$ cat src/rtl/lsu_pkg.sv
// Shared definitions for the LSU memory master: funct3 encodings,
// FSM state encoding and access-size helper functions.
package lsu_pkg;

  localparam logic [2:0] LSU_B  = 3'b000;
  localparam logic [2:0] LSU_H  = 3'b001;
  localparam logic [2:0] LSU_W  = 3'b010;
  localparam logic [2:0] LSU_D  = 3'b011;
  localparam logic [2:0] LSU_BU = 3'b100;
  localparam logic [2:0] LSU_HU = 3'b101;
  localparam logic [2:0] LSU_WU = 3'b110;

  typedef enum logic [1:0] {
    ST_IDLE   = 2'd0,
    ST_ACCESS = 2'd1,
    ST_RESP   = 2'd2
  } lsu_state_e;

  // Byte-enable pattern for an access of 1/2/4/8 bytes, right-aligned.
  function automatic logic [7:0] size_to_mask(input logic [1:0] size);
    case (size)
      2'd0:    return 8'h01;
      2'd1:    return 8'h03;
      2'd2:    return 8'h0F;
      default: return 8'hFF;
    endcase
  endfunction

  // Low address bits that must be zero for a naturally aligned access.
  function automatic logic [2:0] size_to_align(input logic [1:0] size);
    case (size)
      2'd0:    return 3'b000;
      2'd1:    return 3'b001;
      2'd2:    return 3'b011;
      default: return 3'b111;
    endcase
  endfunction

endpackage

$ cat src/rtl/lsu_mem_master_if.sv
// Bundle of the pipeline request/response handshake and the doubleword
// memory port. master = the LSU, slave = pipeline + memory model side.
interface lsu_mem_master_if;
  logic        req_valid;
  logic        req_ready;
  logic        req_we;
  logic [2:0]  req_op;
  logic [63:0] req_addr;
  logic [63:0] req_wdata;
  logic        resp_valid;
  logic        resp_ready;
  logic [63:0] resp_rdata;
  logic        resp_err;
  logic [63:0] mem_addr;
  logic        mem_ce;
  logic        mem_we;
  logic [63:0] mem_wdata;
  logic [7:0]  mem_wmask;
  logic [63:0] mem_rdata;

  modport master (
    input  req_valid, req_we, req_op, req_addr, req_wdata, resp_ready, mem_rdata,
    output req_ready, resp_valid, resp_rdata, resp_err,
           mem_addr, mem_ce, mem_we, mem_wdata, mem_wmask
  );

  modport slave (
    output req_valid, req_we, req_op, req_addr, req_wdata, resp_ready, mem_rdata,
    input  req_ready, resp_valid, resp_rdata, resp_err,
           mem_addr, mem_ce, mem_we, mem_wdata, mem_wmask
  );
endinterface

$ cat src/rtl/lsu_load_align.sv
// Load data alignment: shifts the addressed bytes of a doubleword down to
// bit 0 and sign/zero-extends according to funct3. Purely combinational.
module lsu_load_align
  import lsu_pkg::*;
(
  input  logic [2:0]  i_op,
  input  logic [2:0]  i_off,
  input  logic [63:0] i_rdata,
  output logic [63:0] o_data
);

  logic [63:0] w_raw;
  assign w_raw = i_rdata >> {i_off, 3'b000};

  // Extension by access type; op 111 falls through to the D (raw) case.
  always_comb begin
    o_data = w_raw;
    case (i_op)
      LSU_B:   o_data = {{56{w_raw[7]}},  w_raw[7:0]};
      LSU_H:   o_data = {{48{w_raw[15]}}, w_raw[15:0]};
      LSU_W:   o_data = {{32{w_raw[31]}}, w_raw[31:0]};
      LSU_BU:  o_data = {56'd0, w_raw[7:0]};
      LSU_HU:  o_data = {48'd0, w_raw[15:0]};
      LSU_WU:  o_data = {32'd0, w_raw[31:0]};
      default: o_data = w_raw;
    endcase
  end

endmodule

$ cat src/rtl/lsu_mem_master.sv
// LSU data-memory initiator: one outstanding load/store, IDLE -> ACCESS
// (WAIT_CYCLES+1 cycles of mem_ce) -> RESP (held until resp_ready).
// Optional macro LSU_MISALIGN_CHECK_EN: misaligned requests skip ACCESS
// and complete with resp_err=1; otherwise resp_err is tied 0.
module lsu_mem_master
  import lsu_pkg::*;
#(
  parameter int unsigned WAIT_CYCLES = 0,
  parameter int unsigned XLEN        = 64
) (
  input  logic              clk,
  input  logic              rst,
  lsu_mem_master_if.master  bus
);

  localparam logic [3:0] LP_WAIT = 4'(WAIT_CYCLES);

  lsu_state_e       r_state, w_next;
  logic [3:0]       r_cnt;
  logic             r_we;
  logic [2:0]       r_op;
  logic [XLEN-1:0]  r_addr;
  logic [XLEN-1:0]  r_wdata;
  logic [XLEN-1:0]  r_rdata;
  logic [XLEN-1:0]  w_load;
  logic [2:0]       w_off;
  logic             w_mis;

  assign w_off = r_addr[2:0];

`ifdef LSU_MISALIGN_CHECK_EN
  logic r_err;
  assign w_mis        = |(bus.req_addr[2:0] & size_to_align(bus.req_op[1:0]));
  assign bus.resp_err = (r_state == ST_RESP) && r_err;
`else
  assign w_mis        = 1'b0;
  assign bus.resp_err = 1'b0;
`endif

  lsu_load_align u_align (
    .i_op    (r_op),
    .i_off   (w_off),
    .i_rdata (bus.mem_rdata),
    .o_data  (w_load)
  );

  // State register; async reset drops mem_ce immediately, even mid-access.
  always_ff @(posedge clk or posedge rst) begin
    if (rst) r_state <= ST_IDLE;
    else     r_state <= w_next;
  end

  // Next-state and outputs; memory signals come only from latched fields.
  always_comb begin
    w_next         = r_state;
    bus.req_ready  = 1'b0;
    bus.resp_valid = 1'b0;
    bus.resp_rdata = '0;
    bus.mem_ce     = 1'b0;
    bus.mem_we     = 1'b0;
    bus.mem_addr   = '0;
    bus.mem_wdata  = '0;
    bus.mem_wmask  = '0;
    case (r_state)
      ST_IDLE: begin
        bus.req_ready = 1'b1;
        if (bus.req_valid) w_next = w_mis ? ST_RESP : ST_ACCESS;
      end
      ST_ACCESS: begin
        bus.mem_ce   = 1'b1;
        bus.mem_we   = r_we;
        bus.mem_addr = {r_addr[XLEN-1:3], 3'b000};
        if (r_we) begin
          bus.mem_wmask = size_to_mask(r_op[1:0]) << w_off;
          bus.mem_wdata = r_wdata << {w_off, 3'b000};
        end
        if (r_cnt == 4'd0) w_next = ST_RESP;
      end
      ST_RESP: begin
        bus.resp_valid = 1'b1;
        bus.resp_rdata = r_rdata;
        if (bus.resp_ready) w_next = ST_IDLE;
      end
      default: w_next = ST_IDLE;
    endcase
  end

  // Request latch, wait counter and registered response.
  always_ff @(posedge clk or posedge rst) begin
    if (rst) begin
      r_cnt   <= '0;
      r_we    <= 1'b0;
      r_op    <= '0;
      r_addr  <= '0;
      r_wdata <= '0;
      r_rdata <= '0;
`ifdef LSU_MISALIGN_CHECK_EN
      r_err   <= 1'b0;
`endif
    end else begin
      case (r_state)
        ST_IDLE: if (bus.req_valid) begin
          r_we    <= bus.req_we;
          r_op    <= bus.req_op;
          r_addr  <= bus.req_addr;
          r_wdata <= bus.req_wdata;
          r_cnt   <= LP_WAIT;
`ifdef LSU_MISALIGN_CHECK_EN
          r_rdata <= '0;
          r_err   <= w_mis;
`endif
        end
        ST_ACCESS: begin
          if (r_cnt == 4'd0) r_rdata <= r_we ? '0 : w_load;
          else               r_cnt   <= r_cnt - 4'd1;
        end
        default: ;
      endcase
    end
  end

endmodule

$ cat src/flat_wrapper.sv
// flat-port wrapper written by rule: the top's interface ports become plain ports
module lsu_mem_master_flat import lsu_pkg::*;
#(
  parameter int unsigned WAIT_CYCLES = 0,
  parameter int unsigned XLEN        = 64
)
  (clk, rst, bus_req_valid, bus_req_we, bus_req_op, bus_req_addr, bus_req_wdata, bus_resp_ready, bus_mem_rdata, bus_req_ready, bus_resp_valid, bus_resp_rdata, bus_resp_err, bus_mem_addr, bus_mem_ce, bus_mem_we, bus_mem_wdata, bus_mem_wmask);
  lsu_mem_master_if bus_i ();
  input  logic clk;
  input  logic rst;
  input wire logic [$bits(bus_i.req_valid)-1:0] bus_req_valid;
  input wire logic [$bits(bus_i.req_we)-1:0] bus_req_we;
  input wire logic [$bits(bus_i.req_op)-1:0] bus_req_op;
  input wire logic [$bits(bus_i.req_addr)-1:0] bus_req_addr;
  input wire logic [$bits(bus_i.req_wdata)-1:0] bus_req_wdata;
  input wire logic [$bits(bus_i.resp_ready)-1:0] bus_resp_ready;
  input wire logic [$bits(bus_i.mem_rdata)-1:0] bus_mem_rdata;
  output wire logic [$bits(bus_i.req_ready)-1:0] bus_req_ready;
  output wire logic [$bits(bus_i.resp_valid)-1:0] bus_resp_valid;
  output wire logic [$bits(bus_i.resp_rdata)-1:0] bus_resp_rdata;
  output wire logic [$bits(bus_i.resp_err)-1:0] bus_resp_err;
  output wire logic [$bits(bus_i.mem_addr)-1:0] bus_mem_addr;
  output wire logic [$bits(bus_i.mem_ce)-1:0] bus_mem_ce;
  output wire logic [$bits(bus_i.mem_we)-1:0] bus_mem_we;
  output wire logic [$bits(bus_i.mem_wdata)-1:0] bus_mem_wdata;
  output wire logic [$bits(bus_i.mem_wmask)-1:0] bus_mem_wmask;
  assign bus_i.req_valid = bus_req_valid;
  assign bus_i.req_we = bus_req_we;
  assign bus_i.req_op = bus_req_op;
  assign bus_i.req_addr = bus_req_addr;
  assign bus_i.req_wdata = bus_req_wdata;
  assign bus_i.resp_ready = bus_resp_ready;
  assign bus_i.mem_rdata = bus_mem_rdata;
  assign bus_req_ready = bus_i.req_ready;
  assign bus_resp_valid = bus_i.resp_valid;
  assign bus_resp_rdata = bus_i.resp_rdata;
  assign bus_resp_err = bus_i.resp_err;
  assign bus_mem_addr = bus_i.mem_addr;
  assign bus_mem_ce = bus_i.mem_ce;
  assign bus_mem_we = bus_i.mem_we;
  assign bus_mem_wdata = bus_i.mem_wdata;
  assign bus_mem_wmask = bus_i.mem_wmask;
  lsu_mem_master #(.WAIT_CYCLES(WAIT_CYCLES), .XLEN(XLEN)) u_core (.clk(clk), .rst(rst), .bus(bus_i));
endmodule
$ cat config.mk
export PLATFORM = asap7
export DESIGN_NAME = lsu_mem_master_flat
export DESIGN_NICKNAME = d
export VERILOG_FILES = /design/src/rtl/lsu_pkg.sv /design/src/rtl/lsu_mem_master_if.sv /design/src/rtl/lsu_load_align.sv /design/src/rtl/lsu_mem_master.sv /design/src/flat_wrapper.sv
export SDC_FILE = /design/constraint.sdc
export NUM_CORES = 1
export LEC_CHECK = 0
export BUFFER_PORTS_ARGS = -buffer_cell BUFx2_ASAP7_75t_R
export CAP_MARGIN = 10
export CORE_UTILIZATION = 55
export CORNER = BC
export CTS_CLUSTER_DIAMETER = 50
export DETAILED_ROUTE_END_ITERATION = 8
export PLACE_DENSITY = 0.94
export SLEW_MARGIN = 20
export SYNTH_ARGS = -nofsm -noshare
export SYNTH_HDL_FRONTEND = slang
export SYNTH_SLANG_ARGS = --single-unit
$ cat constraint.sdc
# times in ps, capacitances in fF
create_clock -name clk -period 950 [get_ports clk]
set_clock_uncertainty 5 [all_clocks]
set_input_delay 190 -clock clk [delete_from_list [all_inputs] [get_ports clk]]
set_output_delay 190 -clock clk [all_outputs]
set_load 3 [all_outputs]
==> results of run 1 <==
[cell families after synthesis]
logic type / after synthesis
compound gates: 547
buf+inv: 253
other cells: 2
flops: 202
simple gates: 576
[metal layers]
layer	vias to the layer above	global-route usage (%)
M1	6179	-
M2	9238	34.0
M3	1897	28.4
M4	302	7.25
M5	2	4.82
M6	0	0
M7	-	0
[worst max-delay path, stage by stage (launching register included)]
cell and delay [ps]:
DFFASRHQNx1 115, INVx1 35, NAND2x2 56, INVx1 32
AND3x1 78, OA211x2 63, BUFx2 19
[synthesized netlist by cell type (11+ instances only)]
cell / number / area share, %
AND2x2: 111 / 4.8
AND3x1: 61 / 2.6
AO21x1: 129 / 5.5
AO221x1: 11 / 0.79
AO22x1: 31 / 2.0
AO32x1: 24 / 1.4
AOI21x1: 14 / 0.80
BUFx2: 126 / 4.5
BUFx3: 14 / 0.60
DFFASRHQNx1: 202 / 38
INVx1: 106 / 2.3
NAND2x1: 184 / 7.9
NOR2x1: 137 / 5.9
OA211x2: 79 / 4.5
OA21x2: 186 / 9.3
OA22x2: 30 / 2.2
OAI21x1: 13 / 0.75
OAI22x1: 11 / 0.79
OR2x2: 63 / 2.7
OR3x1: 16 / 0.69
[registers in the layout, summed over array words and instances (netlist names)]
name and count:
u_core.r_rdata 64, u_core.r_addr 64, u_core.r_state 2, u_core.r_we 1, u_core.r_wdata 64, u_core.r_cnt 4, u_core.r_op 3
[cell usage in the layout (no fill, tap or decap), drive strengths merged, types with 4 or more instances in the layout]
cell type / n
DFFASRHQN: 202
AOI22: 7
AO22: 31
OA22: 30
NOR2: 137
TIEHI: 202
AO21: 129
OA211: 79
AND3: 61
OAI21: 13
AO221: 11
OA222: 6
AOI21: 14
OAI22: 11
AND2: 114
TIELO: 4
INV: 113
OA21: 186
BUF: 452
OR2: 63
NAND2: 184
AO32: 24
OR3: 16
[per-stage QoR]
step,util [%],cells,setup WS (ps)
6_report,67.1,2236,277
2_1_floorplan,-,1784,373
3_3_place_gp,65.1,2190,374
3_5_place_dp,65.2,2192,354
5_1_grt,67.1,2236,263
4_1_cts,67.1,2236,277
[worst min-delay path by stage]
stage	cells after the start	slack [ps]	to
after floorplan	1	34	u_core.r_rdata[6]
after global placement	1	35	u_core.r_rdata[2]
after detailed placement	1	35	u_core.r_rdata[2]
after CTS	1	36	u_core.r_rdata[2]
after global routing	1	37	u_core.r_rdata[2]
final	1	36	u_core.r_rdata[2]
[report_power, final]
group	switching, mW	total (mW)	internal [mW]
Clock	0.122	0.302	0.180
Sequential	0.130	0.612	0.483
Combinational	0.749	1.42	0.676
[layout make-up]
| class | count | area [sq um] |
|---|---|---|
| inverters | 108 | 4.78 |
| multi-input cells | 1123 | 111 |
| fillers | 1774 | 119 |
| clock buffers | 39 | 6.53 |
| clock inverters | 5 | 0.379 |
| repair buffers | 413 | 31.0 |
| flip-flops and latches | 202 | 76.6 |
| well taps | 140 | 4.08 |
| tie cells | 206 | 9.01 |
==> results.json, run 1 <==
{
  "worstHoldStart": "u_core.r_rdata[2]",
  "synth-simple-area-share_pct": 24.9,
  "clk_pin_slew_worst_paths_ps": 13,
  "post_synth_inst_count": 1580,
  "combinational_family_with_the_most_area_after_synthesis": "compound AO/OA/AOI/OAI gates",
  "global_route.overflow_total": 0,
  "yosysWarningCount": 1,
  "gp_routability_congestion": 0.618,
  "synth_compound_gate_area_share_pct": 29.6,
  "postRouteAntennaNets": 0,
  "share_of_the_synthesized_netlist_area_taken_by_xor_and_xnor_gates_pct": 0,
  "h-tree-depth": 1,
  "crit_path_start_kind": "flip-flop",
  "powerDensity_mw_per_mm2": 9620,
  "number_of_inserted_diodes": 0,
  "irDropWorstVdd_mv": 4.07,
  "cp-startpoint": "u_core.r_state[0]",
  "reg_to_reg_slack_setup_ps": 510,
  "dr_wl_m3_um": 2680,
  "worstPathArrival_ps": 478,
  "timing.critical_path.to_type": "output pin",
  "num_io_pins": 405,
  "worst_slew_pin_slew_ps": 255,
  "die_width_um": 21.2,
  "wl_m4_um": 1110,
  "groute.usage.overall_pct": 15.0,
  "drc": 0,
  "post_synth_cell_types": 31,
  "cts_hold_buf": 0,
  "post_drt_wl_per_cell_um": 2.64,
  "numCtsBuffers": 24,
  "cts_setup_buffers": 0,
  "grt_first_pass_wirelength_um": 8710,
  "placedInstanceArea_sq_um": 236,
  "timing.hold.worst.class": "reg -> reg",
  "crit_required_ps": 755,
  "cts.sinks": 202,
  "asyncSetResetFlopFracSynth_pct": 100,
  "first_pass_iters": 4,
  "grt_max_degree": 121,
  "max-clock-path-buffers": 3,
  "finalMaxSlewViolations": 0,
  "number_of_drc_markers_in_iteration_0": 498,
  "synth_top_flop_cell": "DFFASRHQNx1",
  "path_class": "reg -> out",
  "cp-endpoint": "bus_mem_wmask[3]",
  "drive_above_1_share_pct": 45.1,
  "drt-m2-wl_um": 1810,
  "ff2ff_path_depth": 8,
  "finalHoldViolations": 0,
  "postLayoutCellArea_sq_um": 243,
  "nNetsFinal": 2278,
  "via_per_inst": 7.88,
  "route.top_layer_used": "M6",
  "cap_viol_max_count": 0,
  "final-setup-viol-count": 0,
  "start_util_pct": 56.1,
  "post-layout-total-power_mw": 2.34,
  "die_area_sq_um": 451,
  "synth.ff_latch_count": 202,
  "worstReg2RegStart": "u_core.r_addr[0]",
  "placement.io_buffers": 400,
  "row_count": 70,
  "clock-root-buffer": "BUFx4",
  "clk-insertion-delay-late_ps": 72,
  "hpwl_um": 4310,
  "tns_ps": 0,
  "layout-area-overhead-vs-synth_pct": 19.6,
  "relative_max_transition_margin_pct": 20.4,
  "cts_tree": "built",
  "rsz0062_at_grt": "false",
  "ys_seq_area_share_pct": 37.7,
  "synthesis.area_per_instance_sq_um": 0.129,
  "core_area_sq_um": 362,
  "result_of_the_run": "finished, final reports clean",
  "cp_max_fo": 36,
  "cts_resized": 0,
  "hold-worst-slack_ps": 36.1,
  "p_leak_nw": 133,
  "r2r_endpoint": "u_core.r_rdata[34]",
  "drt-total-wl_um": 5900,
  "vias": 17618,
  "synth-adder-area-share_pct": 0,
  "finalWorstPathRequiredPeriod_ps": 673,
  "number_of_global_route_vias_before_repair": 15663,
  "max_freq_mhz": 1490,
  "dieHeight_um": 21.2,
  "synth_cell_area_sq_um": 203,
  "finalCritPeriodShare_pct": 70.8
}
No activity file was read; power rests on OpenSTA's default activity.
==> inputs of run 2 (changes only) <==
- clock period: 950 -> 681 ps (I/O delays scaled with it)
==> results.json, run 2 (synthesized netlist as in run 1, its figures left out) <==
{
  "groute.usage.overall_pct": 14.8,
  "placedInstanceArea_sq_um": 236,
  "max-clock-path-buffers": 3,
  "num_io_pins": 405,
  "numCtsBuffers": 24,
  "drt-total-wl_um": 5830,
  "drive_above_1_share_pct": 45.2,
  "clock-root-buffer": "BUFx4",
  "relative_max_transition_margin_pct": 22.5,
  "worst_slew_pin_slew_ps": 248,
  "ff2ff_path_depth": 7,
  "cap_viol_max_count": 0,
  "via_per_inst": 7.86,
  "h-tree-depth": 1,
  "finalCritPeriodShare_pct": 80.7,
  "gp_routability_congestion": 0.618,
  "cp_max_fo": 33,
  "post_drt_wl_per_cell_um": 2.60,
  "cp-endpoint": "bus_mem_wmask[6]",
  "worstReg2RegStart": "u_core.r_addr[0]",
  "p_leak_nw": 133,
  "postLayoutCellArea_sq_um": 243,
  "wl_m4_um": 1130,
  "finalWorstPathRequiredPeriod_ps": 550,
  "clk_pin_slew_worst_paths_ps": 13,
  "dieHeight_um": 21.2,
  "die_width_um": 21.2,
  "irDropWorstVdd_mv": 5.34,
  "nNetsFinal": 2281,
  "clk-insertion-delay-late_ps": 72,
  "utilization_pct": 67.1,
  "layout_commonest_cell": "BUFx2",
  "cts.sinks": 202,
  "layout-area-overhead-vs-synth_pct": 19.5,
  "powerDensity_mw_per_mm2": 13400,
  "core_area_sq_um": 362,
  "finalHoldViolations": 0,
  "die_area_sq_um": 451,
  "number_of_inserted_diodes": 0,
  "r2r_endpoint": "u_core.r_rdata[12]",
  "cts_resized": 0,
  "rsz0062_at_grt": "false",
  "finalMaxSlewViolations": 0,
  "number_of_global_route_vias_before_repair": 15495,
  "postRouteAntennaNets": 0,
  "reg_to_reg_slack_setup_ps": 337,
  "cts_tree": "built",
  "tns_ps": 0,
  "grt_first_pass_wirelength_um": 8580,
  "global_route.overflow_total": 0,
  "path_class": "reg -> out",
  "cp-startpoint": "u_core.r_state[1]",
  "dr_wl_m3_um": 2640,
  "max_freq_mhz": 1820,
  "most-common-layout-cells": "404 x BUFx2, 202 x DFFASRHQNx1, 202 x TIEHIx1, 186 x OA21x2, 182 x NAND2x1",
  "row_count": 70,
  "crit_required_ps": 540,
  "timing.hold.worst.class": "reg -> reg",
  "timing.critical_path.to_type": "output pin",
  "first_pass_iters": 4,
  "largestRegisters": "u_core.r_addr x64, u_core.r_rdata x64, u_core.r_wdata x64",
  "result_of_the_run": "finished, final reports clean",
  "grt_max_degree": 103,
  "placement.io_buffers": 400,
  "final-setup-viol-count": 0,
  "worstPathArrival_ps": 408,
  "drc": 0,
  "worstHoldStart": "u_core.r_rdata[5]",
  "vias": 17595,
  "crit_path_start_kind": "flip-flop",
  "start_util_pct": 56.1,
  "hpwl_um": 4310,
  "cts_setup_buffers": 0,
  "number_of_drc_markers_in_iteration_0": 661,
  "drt-m2-wl_um": 1750,
  "cts_hold_buf": 0
}
## run 2: stage by stage
step | setup WS [ps] | power, mW | hold slack, ps | cells
final | 131 | 3.25 | 35.9 | 2239
after global routing | 117 | 3.33 | 37.3 | 2239
after CTS | 132 | 3.21 | 35.6 | 2239
after detailed placement | 209 | 2.79 | 35.3 | 2195
after global placement | 220 | 2.77 | 34.9 | 2195
after floorplan | 158 | 2.52 | 33.8 | 1784
## run 2: how the worst min path moves through the flow
| stage | cells after the start | slack, ps | end |
|---|---|---|---|
| floorplan | 1 | 34 | u_core.r_rdata[6] |
| global placement | 1 | 35 | u_core.r_rdata[2] |
| detailed placement | 1 | 35 | u_core.r_rdata[3] |
| CTS | 1 | 36 | u_core.r_rdata[5] |
| global route | 1 | 37 | u_core.r_rdata[1] |
| finish | 1 | 36 | u_core.r_rdata[5] |
## run 2: power by group
| group | total (mW) | switching [mW] | internal, mW | leakage, nW |
|---|---|---|---|---|
| sequential | 0.843 | 0.169 | 0.674 | 23.4 |
| clock | 0.417 | 0.171 | 0.246 | 5.85 |
| combinational | 1.99 | 1.06 | 0.935 | 104 |
## run 2: routing by layer
metal	GRT usage, %	part of all wire (%)
M2	33.1	30
M3	27.8	45
M4	7.67	19
M5	4.62	5.2
M6	0.0276	0.034
M7	0.198	0.14
## run 2: cell type report
type	instances	area [sq um]
fillers	1797	119
tie cells	206	9.01
clock buffers	39	6.43
flip-flops and latches	202	76.6
clock inverters	5	0.394
well taps	140	4.08
repair buffers	416	30.8
multi-input cells	1123	111
inverters	108	4.78
## run 2: worst max-delay path, cell delays in order (launching register included)
cell,delay [ps]
DFFASRHQNx1,55
INVx1,67
OR3x1,69
INVx1,74
OA21x2,29
OA211x2,20
BUFx2,17
